==> src/rtl/fpu_pkg.sv <==
// Shared constants and state encoding for the 16-bit FPU mantissa datapath.
package fpu_pkg;

  localparam int WIDTH      = 13;
  localparam int EXP_W      = 5;
  localparam int HIDDEN_BIT = WIDTH - 2;

  typedef enum logic [1:0] {
    IDLE = 2'd0,
    SUB  = 2'd1,
    NORM = 2'd2,
    DONE = 2'd3
  } state_e;

endpackage

==> src/rtl/mant_sub_norm_ripple_sub.sv <==
// Combinational ripple subtractor: a + ~b + 1 through a chain of full-adder cells.
module ripple_sub #(
  parameter int WIDTH = 13
) (
  input  logic [WIDTH-1:0] a,
  input  logic [WIDTH-1:0] b,
  output logic [WIDTH-1:0] diff,
  output logic             borrow
);

  logic [WIDTH:0]   carry;
  logic [WIDTH-1:0] b_n;

  assign carry[0] = 1'b1;
  assign b_n      = ~b;

  for (genvar i = 0; i < WIDTH; i++) begin : g_fa
    assign diff[i]      = a[i] ^ b_n[i] ^ carry[i];
    assign carry[i + 1] = (a[i] & b_n[i]) | (carry[i] & (a[i] ^ b_n[i]));
  end

  // No carry out of the top cell means the subtraction borrowed (a < b).
  assign borrow = ~carry[WIDTH];

endmodule

==> src/rtl/mant_sub_norm.sv <==
// Multi-cycle mantissa subtract (|a-b|) and one-bit-per-cycle left normalizer.
module mant_sub_norm
  import fpu_pkg::*;
#(
  parameter int WIDTH = fpu_pkg::WIDTH,
  parameter int EXP_W = fpu_pkg::EXP_W
) (
  input  logic             clk,
  input  logic             rst_n,
  input  logic             in_valid,
  output logic             in_ready,
  input  logic [WIDTH-1:0] a,
  input  logic [WIDTH-1:0] b,
  input  logic [EXP_W-1:0] exp_in,
  output logic             out_valid,
  input  logic             out_ready,
  output logic [WIDTH-1:0] diff,
  output logic [EXP_W-1:0] exp_out,
  output logic             neg,
  output logic             zero,
  output logic             underflow
);

  localparam int               HID       = WIDTH - 2;
  localparam logic [WIDTH-1:0] LOAD_MASK = {1'b0, {(WIDTH-1){1'b1}}};

  state_e           state_q, state_d;
  logic [WIDTH-1:0] a_q, a_d, b_q, b_d, mag_q, mag_d;
  logic [EXP_W-1:0] exp_q, exp_d;
  logic             neg_q, neg_d, zero_q, zero_d, uf_q, uf_d;

  logic [WIDTH-1:0] sub_diff, mag_abs;
  logic             sub_borrow;

  ripple_sub #(.WIDTH(WIDTH)) u_sub (
    .a      (a_q),
    .b      (b_q),
    .diff   (sub_diff),
    .borrow (sub_borrow)
  );

  assign mag_abs = sub_borrow ? ({WIDTH{1'b0}} - sub_diff) : sub_diff;

  always_comb begin
    // NOTE: every _d gets a hold default before the case so no path infers a latch.
    state_d = state_q;
    a_d     = a_q;
    b_d     = b_q;
    mag_d   = mag_q;
    exp_d   = exp_q;
    neg_d   = neg_q;
    zero_d  = zero_q;
    uf_d    = uf_q;
    unique case (state_q)
      IDLE: begin
        if (in_valid) begin
          a_d     = a & LOAD_MASK;
          b_d     = b & LOAD_MASK;
          exp_d   = exp_in;
          mag_d   = '0;
          neg_d   = 1'b0;
          zero_d  = 1'b0;
          uf_d    = 1'b0;
          state_d = SUB;
        end
      end
      SUB: begin
        if (mag_abs == '0) begin
          zero_d  = 1'b1;
          mag_d   = '0;
          exp_d   = '0;
          neg_d   = 1'b0;
          state_d = DONE;
        end else begin
          mag_d   = mag_abs;
          neg_d   = sub_borrow;
          state_d = NORM;
        end
      end
      NORM: begin
        if (mag_q[HID]) begin
          state_d = DONE;
        end else if (exp_q == '0) begin
          // Denormal: exponent exhausted, leave the magnitude unshifted.
          uf_d    = 1'b1;
          state_d = DONE;
        end else begin
          mag_d = mag_q << 1;
          exp_d = exp_q - 1'b1;
        end
      end
      DONE: begin
        if (out_ready) state_d = IDLE;
      end
      default: state_d = IDLE;
    endcase
  end

  // NOTE: state uses non-blocking assignments; reset clears datapath too so outputs read 0.
  always_ff @(posedge clk or negedge rst_n) begin
    if (!rst_n) begin
      state_q <= IDLE;
      a_q     <= '0;
      b_q     <= '0;
      mag_q   <= '0;
      exp_q   <= '0;
      neg_q   <= 1'b0;
      zero_q  <= 1'b0;
      uf_q    <= 1'b0;
    end else begin
      state_q <= state_d;
      a_q     <= a_d;
      b_q     <= b_d;
      mag_q   <= mag_d;
      exp_q   <= exp_d;
      neg_q   <= neg_d;
      zero_q  <= zero_d;
      uf_q    <= uf_d;
    end
  end

  assign in_ready  = (state_q == IDLE);
  assign out_valid = (state_q == DONE);
  assign diff      = mag_q;
  assign exp_out   = exp_q;
  assign neg       = neg_q;
  assign zero      = zero_q;
  assign underflow = uf_q;

endmodule

==> config.mk <==
export PLATFORM = ihp-sg13g2
export DESIGN_NAME = mant_sub_norm
export DESIGN_NICKNAME = d
export VERILOG_FILES = /design/src/rtl/fpu_pkg.sv /design/src/rtl/mant_sub_norm_ripple_sub.sv /design/src/rtl/mant_sub_norm.sv
export SDC_FILE = /design/constraint.sdc
export NUM_CORES = 1
export LEC_CHECK = 0
export BUFFER_PORTS_ARGS = -buffer_cell sg13g2_buf_4
export CORE_UTILIZATION = 40
export CTS_CLUSTER_DIAMETER = 80
export DETAILED_ROUTE_END_ITERATION = 8
export GPL_TIMING_DRIVEN = 0
export PLACE_DENSITY_LB_ADDON = 0.12
export SLEW_MARGIN = 20
export SYNTH_ARGS = -nofsm -noshare
export SYNTH_HDL_FRONTEND = slang
export SYNTH_HIERARCHICAL = 1
export SYNTH_SLANG_ARGS = --single-unit
==> constraint.sdc <==
create_clock -name clk -period 2.8 [get_ports clk]
set_input_delay 0.84 -clock clk [delete_from_list [all_inputs] [get_ports clk]]
set_output_delay 0.84 -clock clk [all_outputs]
set_load 0.005 [all_outputs]
==> impl_summary.txt <==
----------------------------------------------------
[Setup path]
  Element type at the critical path start ... register
  Arrival time at the worst endpoint ... 2.54 ns
  Startpoint of the worst-slack reg-to-reg timing path ... b_q[0]
  Cells along the critical path ... nor2b_2, o21ai_1, a221oi_1, nor4_1, nor4_2, a221oi_1, nor2_2, a21oi_1, xnor2_1, nor2_1, nand4_1, or3_2, a21o_1, a21o_1
  Crit path largest cell delay ... 0.26 ns
  Top fanout value on the critical path ... 5
  Critical path launch point ... b_q[0]
  Critical path data required time ... 2.92 ns
  Kind of critical path ... reg -> reg
  Slowest stage cell, crit path ... or3_2
  Kind of end point of the critical path ... register

[Timing]
  Clock period minus final worst setup slack ... 2.42 ns
  Unrepaired setup endpoints after global routing ... no
  Tcrit/Tclk final ... 86.5%
  Top achievable clock speed ... approximately 410 MHz
  Pins over their fanout limit ... 0
  Number of max-slew violations in the final report ... 0
  Final worst-path setup slack ... 0.379 ns
  Final count of negative-setup-slack endpoints ... 0
  Final sum of negative setup slack ... 0 ns
  Slew Limit Headroom ... approximately 90%
  Final worst clock skew ... 0.00462 ns
  Final hold viol count ... 0
  Least-Margin Pin Slew ... 0.278 ns

[Clock tree]
  Clock H-tree levels ... 3
  CTS max path bufs ... 2
  Count of hold buffers inserted by post-cts repair ... 0
  Clock latency reported for the late side of the worst-skew pair ... between 0.2 and 0.25 ns
  CTS root buffer ... buf_4
  Clk slew on worst S/H paths ... roughly 0.05 ns
  Clock tree from TritonCTS ... done
  Number of clock sinks seen by CTS ... between 40 and 50
  Cts bufs inserted ... 9

[Finish]
  Finished layout cell area ... roughly 0.0062 sq mm
  Share of post-route cells with drive strength above 1 ... between 20% and 30%
  Area growth syn-to-layout ... 22.0%
  Ant diodes ... 0
  Fin nets ... about 420

[Logic synthesis]
  Average size of a mapped cell ... 17.0 sq um
  Share of synthesized area occupied by flip-flops and latches ... ~46%
  YS warnings ... 4
  Cell accounting for the most synthesized area ... dfrbpq_1
  Area fraction of the dominant cell type after synthesis ... roughly 46%
  Cell variety after synth ... 34
  Ys flop type ... dfrbpq_1
  Largest cells by area after synthesis ... dfrbpq_1, mux2_1, o21ai_1, xor2_1, xnor2_1
  Synthesized instance count ... 298
  Number of flip-flops and latches in the synthesized netlist ... 47
  Post-synthesis cell area ... just over 0.005 sq mm

[Floorplanning]
  Die area ... 0.0217 sq mm
  I/O pin cnt ... 58
  Die width ... approximately 150 um
  Initial Utilization ... 41.2%
  Taps Inserted ... 0
  Core footprint ... 0.0123 sq mm
  Vert. Die Dim ... between 100 and 150 um
  Number of placement rows ... 29

[Drt]
  Sum of Metal4 wire segment lengths after detailed routing ... 255 um
  Vias per cell ... slightly above 6
  Length of routed Metal3 wiring ... 4430 um
  Wirelength per Cell ... 24.7 um
  Residual DRC ... 0
  Initial DRT Pass Iterations ... 4
  Highest signal layer in the routed design ... Metal4
  DRC violation total after the first TritonRoute iteration ... 188
  Metal2 layer wirelength in the final routing ... 4870 um
  Total wirelength of the detailed-routed design ... 9560 um
  Number of nets with antenna violations after routing ... 0
  DR vias ... 2357

[GRT]
  Total GRT Usage ... 6.30%
  Number of antenna violations at the first check in global routing ... 0
  Global route overflow ... 0
  Pin count of the biggest net entering global routing ... 9
  Wire length of the first global-routing pass ... ~15000 um
  Vias in the first global route ... 2433

[Place]
  HPWL after detailed placement ... between 7000 and 8000 um
  Place WS ... between 0.2 and 0.3 ns
  Placed standard-cell area ... 0.00600 sq mm
  Weighted congestion reported at the end of routability-driven placement ... 0.487
  Port bufs ... between 50 and 60

[Hold path]
  Worst min-delay path class ... reg -> reg
  Hold_sp ... diff[12]

[Outcome]
  Status ... finished clean

[Run]
  Count of max-cap constraint violations ... 0

----------------------------------------------------
## final cells by class
cell class | count | area, sq um
Inverter | 12 | 65.3
Sequential cell | 47 | 2300
Fill cell | 712 | 6100
Multi-Input combinational cell | 229 | 2600
Tie cell | 5 | 36.3
Clock inverter | 1 | 5.44
Timing Repair Buffer | 75 | 943
Buffer | 9 | 74.4
Clock buffer | 9 | 131
## per-stage QoR
stage	hold slack (ns)	cells	utilization [%]
after floorplan	0.270	302	-
after global placement	0.281	357	48.0
after detailed placement	0.285	374	49.0
after CTS	0.298	384	50.1
after global routing	0.312	387	50.3
final	0.292	387	50.3
## registers in the layout (all words and copies together), names as in the netlist
name	flops
a_q	12
state_q	2
neg	1
underflow	1
zero	1
exp_out	5
b_q	12
diff	13
## layer usage
layer	vias to the layer above	track usage (%)
Metal1	1255	-
Metal2	1056	15.8
Metal3	46	9.98
Metal4	0	0.0426
Metal5	-	0
## final timing paths
kind,slack (ns),cells past startpoint,endpoint
max in group asynchronous,1.45,3,diff[9]
worst max-delay path,0.38,14,exp_out[0]
min in group asynchronous,1.05,2,diff[7]
worst min register to register,0.29,2,diff[12]
worst min-delay path,0.29,2,diff[12]
worst max register to register,0.38,14,exp_out[0]
## cells in the final DEF (no fill, tap or decap), types with 6 or more instances in the layout
cell type  count
nor2b_1       12
or2_1          6
a21oi_1       14
nand2b_1      14
inv_1         13
buf_1         24
xnor2_1       15
o21ai_1       33
a22oi_1       15
buf_4         64
nor2_1        11
mux2_1        26
dfrbpq_1      47
nand3_1        8
nand2_1       21
xor2_1        17
## synthesized netlist by cell type, types with 2 or more instances
| cell | number |
|---|---|
| or3_1 | 2 |
| or2_1 | 6 |
| nand2_1 | 21 |
| nor4_2 | 4 |
| nor3_1 | 2 |
| buf_1 | 4 |
| o21ai_1 | 33 |
| a21oi_1 | 14 |
| nor2_1 | 11 |
| nand3_1 | 8 |
| a21o_1 | 5 |
| nor2_2 | 2 |
| a22oi_1 | 15 |
| xnor2_1 | 15 |
| inv_1 | 12 |
| dfrbpq_1 | 47 |
| nand3b_1 | 4 |
| a221oi_1 | 2 |
| xor2_1 | 17 |
| nand2b_1 | 14 |
| nor2b_1 | 12 |
| nor4_1 | 3 |
| mux2_1 | 26 |
| and2_1 | 4 |
| buf_2 | 5 |
| nand2_2 | 2 |
## repair_timing
item | in CTS | in global routing
setup buffers | 0 | 3
endpoints found under the setup margin | 0 | 6
resized for setup | 0 | 1
## kinds of logic after synthesis
family                    count (synthesis)  synth area share, %
and+or+nand+nor                         100                 18.9
AOI/OAI and AO/OA                        71                 14.1
DFF                                      47                 45.6
xor gates and xnor gates                 32                 9.20
muxes                                    26                 9.34
buffers and inverters                    21                 2.77
other                                     1                0.144
## critical path, delay by kind of cell (launching register included)
| family | cells | cell delay (ns) |
|---|---|---|
| flops | 1 | 0.20 |
| compound gates | 6 | 0.92 |
| xor+xnor | 1 | 0.13 |
| simple gates | 7 | 1.05 |
Power is not shown: default switching activity piles up to over one toggle a cycle in this logic, so the estimate is an artifact.
